### src/rtl/seq_det_pkg.sv
// Shared types and constants for the serial pattern detector.
package seq_det_pkg;

  localparam int PAT_W_MIN = 2;
  localparam int PAT_W_MAX = 16;

  typedef enum logic {
    ST_FILL  = 1'b0,
    ST_ARMED = 1'b1
  } det_state_e;

endpackage : seq_det_pkg

### src/rtl/sat_counter.sv
// Up-counter that holds at all-ones; a synchronous clear takes priority over inc.
module sat_counter #(
  parameter int WIDTH = 8
) (
  input  logic             clk,
  input  logic             rst_n,
  input  logic             inc,
  input  logic             clr,
  output logic [WIDTH-1:0] count
);

  logic [WIDTH-1:0] count_q, count_d;

  always_comb begin
    count_d = count_q;
    if (clr) begin
      count_d = '0;
    end else if (inc && (count_q != {WIDTH{1'b1}})) begin
      count_d = count_q + 1'b1;
    end
  end

  always_ff @(posedge clk or negedge rst_n) begin
    if (!rst_n) begin
      count_q <= '0;
    end else begin
      count_q <= count_d;
    end
  end

  assign count = count_q;

endmodule : sat_counter

### src/rtl/seq_pattern_detector.sv
// Serial bit-pattern detector with loadable pattern, Mealy/Moore output timing,
// optional overlapping matches and a saturating match counter.
module seq_pattern_detector
  import seq_det_pkg::*;
#(
  parameter int             PAT_W     = 3,
  parameter logic [PAT_W-1:0] RESET_PAT = 3'b101,
  parameter bit             MOORE     = 1'b0,
  parameter bit             OVERLAP   = 1'b1,
  parameter int             COUNT_W   = 8
) (
  input  logic               clk,
  input  logic               reset_n,
  input  logic               x,
  input  logic               x_valid,
  input  logic               pat_load,
  input  logic [PAT_W-1:0]   pat_in,
  input  logic               cnt_clr,
  output logic               y,
  output logic [COUNT_W-1:0] match_count,
  output logic               busy
);

  localparam int FILL_W = $clog2(PAT_W + 1);
  localparam logic [FILL_W-1:0] FILL_FULL = FILL_W'(PAT_W);
  localparam logic [FILL_W-1:0] FILL_PRE  = FILL_W'(PAT_W - 2);

  if ((PAT_W < PAT_W_MIN) || (PAT_W > PAT_W_MAX)) begin : g_bad_pat_w
    $error("seq_pattern_detector: PAT_W out of range");
  end

  logic [PAT_W-1:0]  pat_q;
  logic [PAT_W-1:0]  hist_q;
  logic [FILL_W-1:0] fill_q;
  det_state_e        state_q;
  logic              y_q;

  logic              accept;
  logic [PAT_W-1:0]  cand;
  logic              match;

  // A bit arriving alongside pat_load belongs to the old pattern and is dropped.
  assign accept = x_valid && !pat_load;
  assign cand   = {hist_q[PAT_W-2:0], x};
  assign match  = accept && (state_q == ST_ARMED) && (cand == pat_q);

  always_ff @(posedge clk or negedge reset_n) begin
    if (!reset_n) begin
      pat_q   <= RESET_PAT;
      hist_q  <= '0;
      fill_q  <= '0;
      state_q <= ST_FILL;
      y_q     <= 1'b0;
    end else begin
      y_q <= match;
      if (pat_load) begin
        pat_q   <= pat_in;
        fill_q  <= '0;
        state_q <= ST_FILL;
      end else if (x_valid) begin
        hist_q <= cand;
        if (match && !OVERLAP) begin
          fill_q  <= '0;
          state_q <= ST_FILL;
        end else begin
          if (fill_q != FILL_FULL) begin
            fill_q <= fill_q + 1'b1;
          end
          // Armed once PAT_W-1 bits are held, so the next bit can complete a match.
          if (fill_q >= FILL_PRE) begin
            state_q <= ST_ARMED;
          end
        end
      end
    end
  end

  sat_counter #(
    .WIDTH (COUNT_W)
  ) u_match_cnt (
    .clk   (clk),
    .rst_n (reset_n),
    .inc   (match),
    .clr   (cnt_clr),
    .count (match_count)
  );

  assign y    = MOORE ? y_q : match;
  assign busy = (fill_q != '0);

endmodule : seq_pattern_detector

### config.mk
export PLATFORM = asap7
export DESIGN_NAME = seq_pattern_detector
export DESIGN_NICKNAME = d
export VERILOG_FILES = /design/src/rtl/seq_det_pkg.sv /design/src/rtl/sat_counter.sv /design/src/rtl/seq_pattern_detector.sv
export SDC_FILE = /design/constraint.sdc
export NUM_CORES = 1
export LEC_CHECK = 0
export BUFFER_PORTS_ARGS = -buffer_cell BUFx3_ASAP7_75t_R
export CAP_MARGIN = 20
export CORE_ASPECT_RATIO = 2
export CORE_UTILIZATION = 35
export CORNER = BC
export CTS_CLUSTER_DIAMETER = 30
export DETAILED_ROUTE_END_ITERATION = 16
export HOLD_SLACK_MARGIN = 5.0
export PLACE_DENSITY_LB_ADDON = 0.12
export RECOVER_POWER = 100
export SYNTH_ARGS = -nofsm -noshare
export SYNTH_HDL_FRONTEND = slang
export SYNTH_HIERARCHICAL = 1
export SYNTH_MINIMUM_KEEP_SIZE = 0
export SYNTH_SLANG_ARGS = --single-unit
### constraint.sdc
# times in ps, capacitances in fF
create_clock -name clk -period 530 [get_ports clk]
set_clock_uncertainty 10 [all_clocks]
set_input_delay 0 -clock clk [delete_from_list [all_inputs] [get_ports clk]]
set_output_delay 0 -clock clk [all_outputs]
set_load 2 [all_outputs]
==> results of run 1 <==
==> layout make-up <==
type | instances | area [um^2] | area share [%]
clock buffer | 4 | 0.3937 | 2.087
timing repair buffer | 51 | 3.820 | 20.25
tap | 60 | 1.750 | 9.274
inverter | 17 | 0.7582 | 4.019
tie | 16 | 0.6998 | 3.709
multi-input combinational | 48 | 5.380 | 28.52
sequential | 16 | 6.065 | 32.15
==> flip-flops by register name (all words and copies together) (netlist names) <==
register           count
hist_q                 2
pat_q                  3
fill_q                 2
u_match_cnt/count      8
state_q                1
==> power by group <==
group	leakage [nW]	total (W)	switching, W	internal, W
registers	1.70	0.0000346	0.00000257	0.0000320
clock network	0.283	0.0000317	0.0000156	0.0000161
logic	6.28	0.0000188	0.00000802	0.0000107
==> metal layers <==
metal  part of all wire (%)  GRT usage, %  wire (um)
M7                        0             0          0
M4                      5.2         1.449         13
M2                       30         8.974         76
M3                       60         12.48        151
M6                        0             0          0
M5                      3.6         2.205          9
==> path summary, 6_finish.rpt <==
kind | cells after the start | from | to
min reg2reg | 1 | hist_q[1]$_DFFE_PN0P_ | hist_q[1]$_DFFE_PN0P_
min in group clk | 6 | cnt_clr | u_match_cnt/count[0]$_DFFE_PN0P_
max reg2reg | 6 | pat_q[2]$_DFFE_PN1P_ | u_match_cnt/count[5]$_DFFE_PN0P_
max | 6 | pat_q[2]$_DFFE_PN1P_ | u_match_cnt/count[5]$_DFFE_PN0P_
max in group asynchronous | 5 | reset_n | pat_q[0]$_DFFE_PN1P_
min | 5 | reset_n | u_match_cnt/count[1]$_DFFE_PN0P_
==> cell usage after synthesis <==
cell type    count  share of area [%]
BUFx4f           1               0.93
OAI21x1          1               0.93
AND2x2           1               0.70
DFFASRHQNx1     16                 49
AO21x2           1               0.82
INVx2            1               0.47
AOI211x1         3                4.2
OR3x1            4                2.8
INVx1           16                5.6
TIEHIx1          2               0.70
AOI21x1          3                2.8
NOR3x2           1                2.3
OA211x2          4                3.7
AND3x1           3                2.1
BUFx3            1               0.70
NAND2x1          4                2.8
OA21x2           2                1.6
AO21x1           5                3.5
OR5x1            2                1.9
XOR2x2           1                1.3
AND4x2           1               0.93
OR4x1            1               0.82
XOR2x1           1                1.4
OR2x2            1               0.70
XNOR2x1          2                2.8
NOR2x1           7                4.9
==> logic make-up (layout without fill, tap and decap cells) <==
family                 after synthesis  in the layout
XOR/XNOR                             4              4
buffers and inverters               19             72
AND/OR/NAND/NOR                     25             25
flip-flops                          16             16
AO/OA/AOI/OAI                       19             19
other                                2             16
==> metrics by stage <==
stage                     cells   power [W]  util (%)  instance area (um^2)
after floorplan              99  0.00004444         -                 13.11
after CTS                   212  0.00008529     56.49                 19.03
final                       212  0.00008510     56.02                 18.87
after global routing        212  0.00008742     56.02                 18.87
after global placement      175  0.00004884     48.18                 16.23
after detailed placement    175  0.00004894     48.18                 16.23
==> worst max-delay path: stages, from the launching register on <==
cell	delay, ps
DFFASRHQNx1	52
XOR2x1	22
OR5x1	34
NOR2x1	20
AND4x2	35
XNOR2x1	16
AND2x2	16
==> repair_timing <==
action	CTS	global route
hold buffers	33	0
setup buffers	0	0
hold endpoints to repair	32	0
==> impl_metrics.toml, run 1 <==
[timing]
finalSetupViolCount = 0
whs_ps = 5.981
hold_viol = 0
report.final.slew_viol_count = 0
fmaxAchievable_mhz = 4591
grt_setup_unrepaired = "no"
worstMarginPinSlew_ps = 56.32
fin_tns_setup_ps = 0
setup_slack_ps = 312.2
final.min_clock_period_ps = 217.8
slew_headroom_pct = 82.40
period_share_pct = 41.10

[clock_tree]
htreeDepth = 1
max-clock-path-buffers = 2
path_clk_slew_ps = 22
cts_tree = "built"
root_buffer = "BUFx2"
cts_buffers = 3
cts_resized = 0
cts_sinks = 16
clk_latency_ps = 33

[global_route]
grt_pass1_wl_um = 427
grt_usage_pct = 5.284
first_global_vias = 1006
grt-ovfl-total = 0
grt_max_degree = 17

[pwr]
p_leak_nw = 8.259
powerDensity_nw_per_um2 = 4511
ir_drop_uv = 998.7

[cells_and_area]
final_cell_mix = "BUFx2, INVx1, DFFASRHQNx1, TIEHIx1"
final_nets = 162
final_common_cell = "BUFx2"
num-fill-cells = 196
drive_gt1_share_pct = 44.74
antenna_cells = 0
synthToLayoutAreaGrowth_pct = 50.99

[critical_path]
critPathLaunchType = "register"
arrival_ps = 229
endpoint_kind = "register"
worstPathRequired_ps = 541
r2r_slack_ps = 312
cp_max_fo = 7
worstSetupPathType = "reg -> reg"

[route]
drc = 0
drt_pass1_iterations = 2
dr_total_vias = 985
totalWireLength_um = 251
viasPerCell = 4.646
drt_iter0_drc = 14
ant_nets = 0
drt-wirelength-per-cell_um = 1.184

[logic_synthesis]
avgSynthCellArea_um2 = 0.1470
synth_cell_type_count = 26
synth_area_um2 = 12.50
yosysWarnings = 33
synth_xor_area_share_pct = 5.484
synth_fa_ha_area_share_pct = 0
postSynthCellCount = 85
yosys.area_share.simple_pct = 19.95
synth_seq_cells = 16
synth_compound_area_share_pct = 17.62
synth_comb_area_leader = "simple AND/OR/NAND/NOR gates"
seq_area_frac_synth_pct = 48.54

[place]
port_buffers = 18
gp_congestion = 0.5192
hpwlAfterDp_um = 182.2
dp_slack_ps = 314.6

[floorplanning]
rows = 30
die_x_um = 6.224
core_um2 = 33.68
die_h_um = 10.45
fp.dieArea_um2 = 65.03
ios = 19
start_util_pct = 37.10

[min_path]
hp-class = "in -> async"

[outcome]
status = "finished clean"

[run]
maxCapViolations = 0
Note: power is estimated with default switching activity, not from simulation.
==> inputs of run 2 (changes only) <==
clock period = 225 ps   (was 530 ps; I/O delays follow)
==> run 2 against run 1 <==
Sequential share of layout area is the same. Hold slack better by 0.37 ps. Die area is the same. Final cell count is the same. Critical path depth unchanged. Maximum frequency hardly changed. First-iteration DRC count is 21% higher. Global-route usage about the same. Largest cell class unchanged. Highest routed layer unchanged.
==> impl_metrics.toml, run 2 (synthesis results as in run 1) <==
[outcome]
status = "finished clean"

[global_route]
grt_pass1_wl_um = 429
first_global_vias = 1021
grt_max_degree = 17
grt_usage_pct = 5.308
grt-ovfl-total = 0

[pwr]
powerDensity_nw_per_um2 = 10560
ir_drop_uv = 2353
p_leak_nw = 8.259

[critical_path]
worstPathRequired_ps = 236
cp_max_fo = 7
worst_path_largest_cell_delay_ps = 51
critPathTopFamily = "simple AND/OR/NAND/NOR gates"
r2r_slack_ps = 7
worstSetupPathType = "reg -> reg"
critPathLaunchType = "register"
worstPathBufferInverterCount = 0
arrival_ps = 229
endpoint_kind = "register"
crit_path_top_delay_cell = "DFFASRHQNx1"
crit_chain = "XOR2x1, OR5x1, NOR2x1, AND4x2, XNOR2x1, AND2x2"

[floorplanning]
rows = 30
core_um2 = 33.68
fp.dieArea_um2 = 65.03
die_h_um = 10.45
start_util_pct = 37.10
die_x_um = 6.224
ios = 19

[route]
wl_m2_um = 77
top_layer = "M5"
drt_pass1_iterations = 2
drt_iter0_drc = 17
ant_nets = 0
wl_m4_um = 17
wl_m3_um = 153
drc = 0
totalWireLength_um = 258
drt-wirelength-per-cell_um = 1.217
viasPerCell = 4.613
dr_total_vias = 978

[run]
maxCapViolations = 0

[clock_tree]
postCtsSetupRepairBufs = 0
cts_sinks = 16
ctsHoldBuffers = 33
clk_latency_ps = 33
cts_resized = 0
cts_tree = "built"
root_buffer = "BUFx2"
max-clock-path-buffers = 2
cts_buffers = 3
htreeDepth = 1
path_clk_slew_ps = 22

[cells_and_area]
num-fill-cells = 212
drive_gt1_share_pct = 44.74
final_common_cell = "BUFx2"
synthToLayoutAreaGrowth_pct = 50.99
largest_register_ffs = 8
final_nets = 162
antenna_cells = 0
post-route-util_pct = 56.02
final_cell_mix = "BUFx2, INVx1, DFFASRHQNx1, TIEHIx1"
stdcell_area_um2 = 18.87

[timing]
period_share_pct = 96.82
hold_viol = 0
fmaxAchievable_mhz = 4591
worstMarginPinSlew_ps = 55.82
whs_ps = 6.349
grt_setup_unrepaired = "no"
fin_tns_setup_ps = 0
finalSetupViolCount = 0
final.min_clock_period_ps = 217.8
report.final.slew_viol_count = 0
slew_headroom_pct = 82.56

[min_path]
hp-class = "in -> async"

[place]
hpwlAfterDp_um = 188.6
place_area_um2 = 16.23
port_buffers = 18
gp_congestion = 0.5207
==> run 2: cell counts in the layout (fill, tap and decap cells not counted) <==
No cell type changed its count.
==> run 2: cell type report <==
cell class | count | area (um^2) | area share (%)
repair buffers | 51 | 3.820 | 20.25
flip-flops and latches | 16 | 6.065 | 32.15
multi-input cells | 48 | 5.380 | 28.52
inverters | 17 | 0.7582 | 4.019
tie cells | 16 | 0.6998 | 3.709
clock buffers | 4 | 0.3937 | 2.087
well taps | 60 | 1.750 | 9.274
==> run 2: layer usage <==
layer | GRT usage [%] | vias up
M7 | 0 | -
M6 | 0 | 0
M5 | 2.142 | 0
M4 | 1.725 | 12
M3 | 12.53 | 32
M2 | 8.858 | 543
M1 | - | 391
==> run 2: path summary, 6_finish.rpt <==
check                                                    to  cells after the start             startpoint
min                        u_match_cnt/count[7]$_DFFE_PN0P_                      5                reset_n
max reg2reg                u_match_cnt/count[5]$_DFFE_PN0P_                      6   pat_q[2]$_DFFE_PN1P_
min reg2reg                           hist_q[1]$_DFFE_PN0P_                      1  hist_q[1]$_DFFE_PN0P_
max in group asynchronous              pat_q[0]$_DFFE_PN1P_                      5                reset_n
min in group clk           u_match_cnt/count[0]$_DFFE_PN0P_                      6                cnt_clr
max                        u_match_cnt/count[5]$_DFFE_PN0P_                      6   pat_q[2]$_DFFE_PN1P_
==> run 2: power by group <==
part / leakage [nW] / internal, W / total (W) / switching (W)
logic: 6.28 / 0.0000253 / 0.0000442 / 0.0000189
registers: 1.70 / 0.0000755 / 0.0000816 / 0.00000612
clock network: 0.283 / 0.0000380 / 0.0000734 / 0.0000354
==> run 2: through the flow <==
stage	setup WS, ps	total power [W]	cells
5_1_grt	1.241	0.0002051	212
4_1_cts	6.089	0.0002008	212
3_5_place_dp	8.940	0.0001153	175
3_3_place_gp	9.636	0.0001151	175
2_1_floorplan	10.35	0.0001047	99
6_report	7.161	0.0001992	212
==> run 2: worst min-delay path, delay by kind of cell <==
family	cells	cell delay (ps)
buffers and inverters	5	73
==> inputs of run 3 (changes only) <==
CTS_CLUSTER_SIZE = 10   (was unset)
SYNTH_HIERARCHICAL = unset   (was 1)
SYNTH_MINIMUM_KEEP_SIZE = unset   (was 0)
==> run 3 against run 2 <==
Die area grew 9.3%. First-iteration DRC count grew 110%. Clock-buffer cell count is the same. Critical path depth shrank 2. Synthesized area grew 13%.
==> impl_metrics.toml, run 3 <==
[outcome]
status = "finished clean"

[clock_tree]
htreeDepth = 1
path_clk_slew_ps = 23
cts_tree = "built"
cts_buffers = 3
clk_latency_ps = 34
cts_sinks = 16
root_buffer = "BUFx2"
max-clock-path-buffers = 2
cts_resized = 0

[route]
drt-wirelength-per-cell_um = 1.366
drt_iter0_drc = 35
viasPerCell = 5.106
totalWireLength_um = 310
drc = 0
ant_nets = 0
dr_total_vias = 1159
drt_pass1_iterations = 2

[timing]
grt_setup_unrepaired = "no"
setup_slack_ps = 24.20
worstMarginPinSlew_ps = 54.05
fmaxAchievable_mhz = 4980
slew_headroom_pct = 83.11
fin_tns_setup_ps = 0
report.final.slew_viol_count = 0
hold_viol = 0
final.min_clock_period_ps = 200.8
period_share_pct = 89.25
finalSetupViolCount = 0

[cells_and_area]
antenna_cells = 0
post-route-util_pct = 53.54
synthToLayoutAreaGrowth_pct = 45.59
largest_register_ffs = 8
final_common_cell = "BUFx2"
final_nets = 173
drive_gt1_share_pct = 46.01
final_cell_mix = "BUFx2, DFFASRHQNx1, TIEHIx1, INVx1, NOR2x1"
stdcell_area_um2 = 20.48

[critical_path]
crit_path_top_delay_cell = "DFFASRHQNx1"
critPathLaunchType = "register"
endpoint_kind = "primary output"
worstSetupPathType = "reg -> out"
cp_max_fo = 8
worst_path_largest_cell_delay_ps = 55
crit_chain = "XNOR2x2, AND4x1, AND2x4, BUFx2"
worstPathBufferInverterCount = 1
worstPathRequired_ps = 215
critPathTopFamily = "simple AND/OR/NAND/NOR gates"
arrival_ps = 191

[global_route]
grt-ovfl-total = 0
first_global_vias = 1148
grt_max_degree = 17
grt_pass1_wl_um = 498
grt_usage_pct = 5.520

[place]
dp_slack_ps = 37.87
gp_congestion = 0.4871
place_area_um2 = 18.01
port_buffers = 18
hpwlAfterDp_um = 227.1

[logic_synthesis]
synthTopCellsByArea = "DFFASRHQNx1, NOR2x1, INVx1"
avgSynthCellArea_um2 = 0.1451
seq_area_frac_synth_pct = 43.11
synthTopCellsByCount = "DFFASRHQNx1, INVx1, NOR2x1"
postSynthCellCount = 97
yosys.area.top_type = "DFFASRHQNx1"
synth-async-reset-ratio_pct = 100.0
synth_cell_type_count = 28
ys.flop_type = "DFFASRHQNx1"
synth_top_area_share_pct = 43.11
synth_most_common_cell = "DFFASRHQNx1"
yosysWarnings = 1
synth_area_um2 = 14.07
synth_seq_cells = 16

[pwr]
p_leak_nw = 9.256
powerDensity_nw_per_um2 = 10540
ir_drop_uv = 2738
p_total_w = 0.0002159

[floorplanning]
start_util_pct = 36.78
fp.dieArea_um2 = 71.09
die_h_um = 10.97
die_x_um = 6.483
core_um2 = 38.26
rows = 32
ios = 19

[run]
maxCapViolations = 0

[min_path]
hp-class = "in -> async"
==> run 3: final timing paths <==
| check | endpoint | startpoint | slack, ps | cells after the start |
|---|---|---|---|---|
| worst min-delay path | u_match_cnt.count[3]$_DFFE_PN0P_ | reset_n | 6 | 5 |
| worst max register to register | u_match_cnt.count[5]$_DFFE_PN0P_ | u_match_cnt.count[0]$_DFFE_PN0P_ | 35 | 4 |
| min in group clk | state_q$_DFFE_PN0P_ | pat_load | 9 | 5 |
| worst max-delay path | y | pat_q[2]$_DFFE_PN1P_ | 24 | 4 |
| worst min register to register | hist_q[1]$_DFFE_PN0P_ | hist_q[0]$_DFFE_PN0P_ | 34 | 1 |
| max in group asynchronous | pat_q[0]$_DFFE_PN1P_ | reset_n | 168 | 5 |
==> run 3: through the flow <==
stage / hold WS, ps / std cells
global placement: -6.186 / 192
floorplan: -35.79 / 112
global route: 7.474 / 227
detailed placement: -6.333 / 192
finish: 5.874 / 227
CTS: 5.004 / 227
==> run 3: worst min-delay path, cell delays in order <==
cell and delay (ps):
BUFx2 10, BUFx2 11, BUFx2 11, BUFx2 12, BUFx2 29
==> run 3: power by group <==
group	internal, W	switching, W
Sequential	0.0000756	0.00000660
Combinational	0.0000313	0.0000275
Clock	0.0000380	0.0000368
Total	0.000145	0.0000709
==> run 3: cells by family after synthesis <==
family                 after synthesis  share of synthesized area (%)
buffers and inverters               17                          6.321
AO/OA/AOI/OAI                       24                          20.73
other                                1                         0.3109
XOR/XNOR                             4                          4.663
flip-flops                          16                          43.11
AND/OR/NAND/NOR                     35                          24.87
==> run 3: final cells by class <==
class,count,area (um^2)
Fill cell,234,17.77
Multi-Input combinational cell,63,7.057
Sequential cell,16,6.065
Timing Repair Buffer,50,3.762
Tap cell,64,1.866
Tie cell,16,0.6998
Inverter,14,0.6415
Clock buffer,4,0.3937
==> run 3: timing repair <==
item                      CTS  global route
hold buffers               31             0
setup buffers               0             0
hold endpoints to repair   32             0
==> run 3: routing by layer <==
| layer | up-vias | wire, um | track usage [%] |
|---|---|---|---|
| M1 | 456 | - | - |
| M2 | 633 | 91 | 8.801 |
| M3 | 56 | 187 | 13.47 |
| M4 | 14 | 17 | 1.249 |
| M5 | 0 | 13 | 2.740 |
| M6 | 0 | 0 | 0 |
| M7 | - | 0 | 0 |
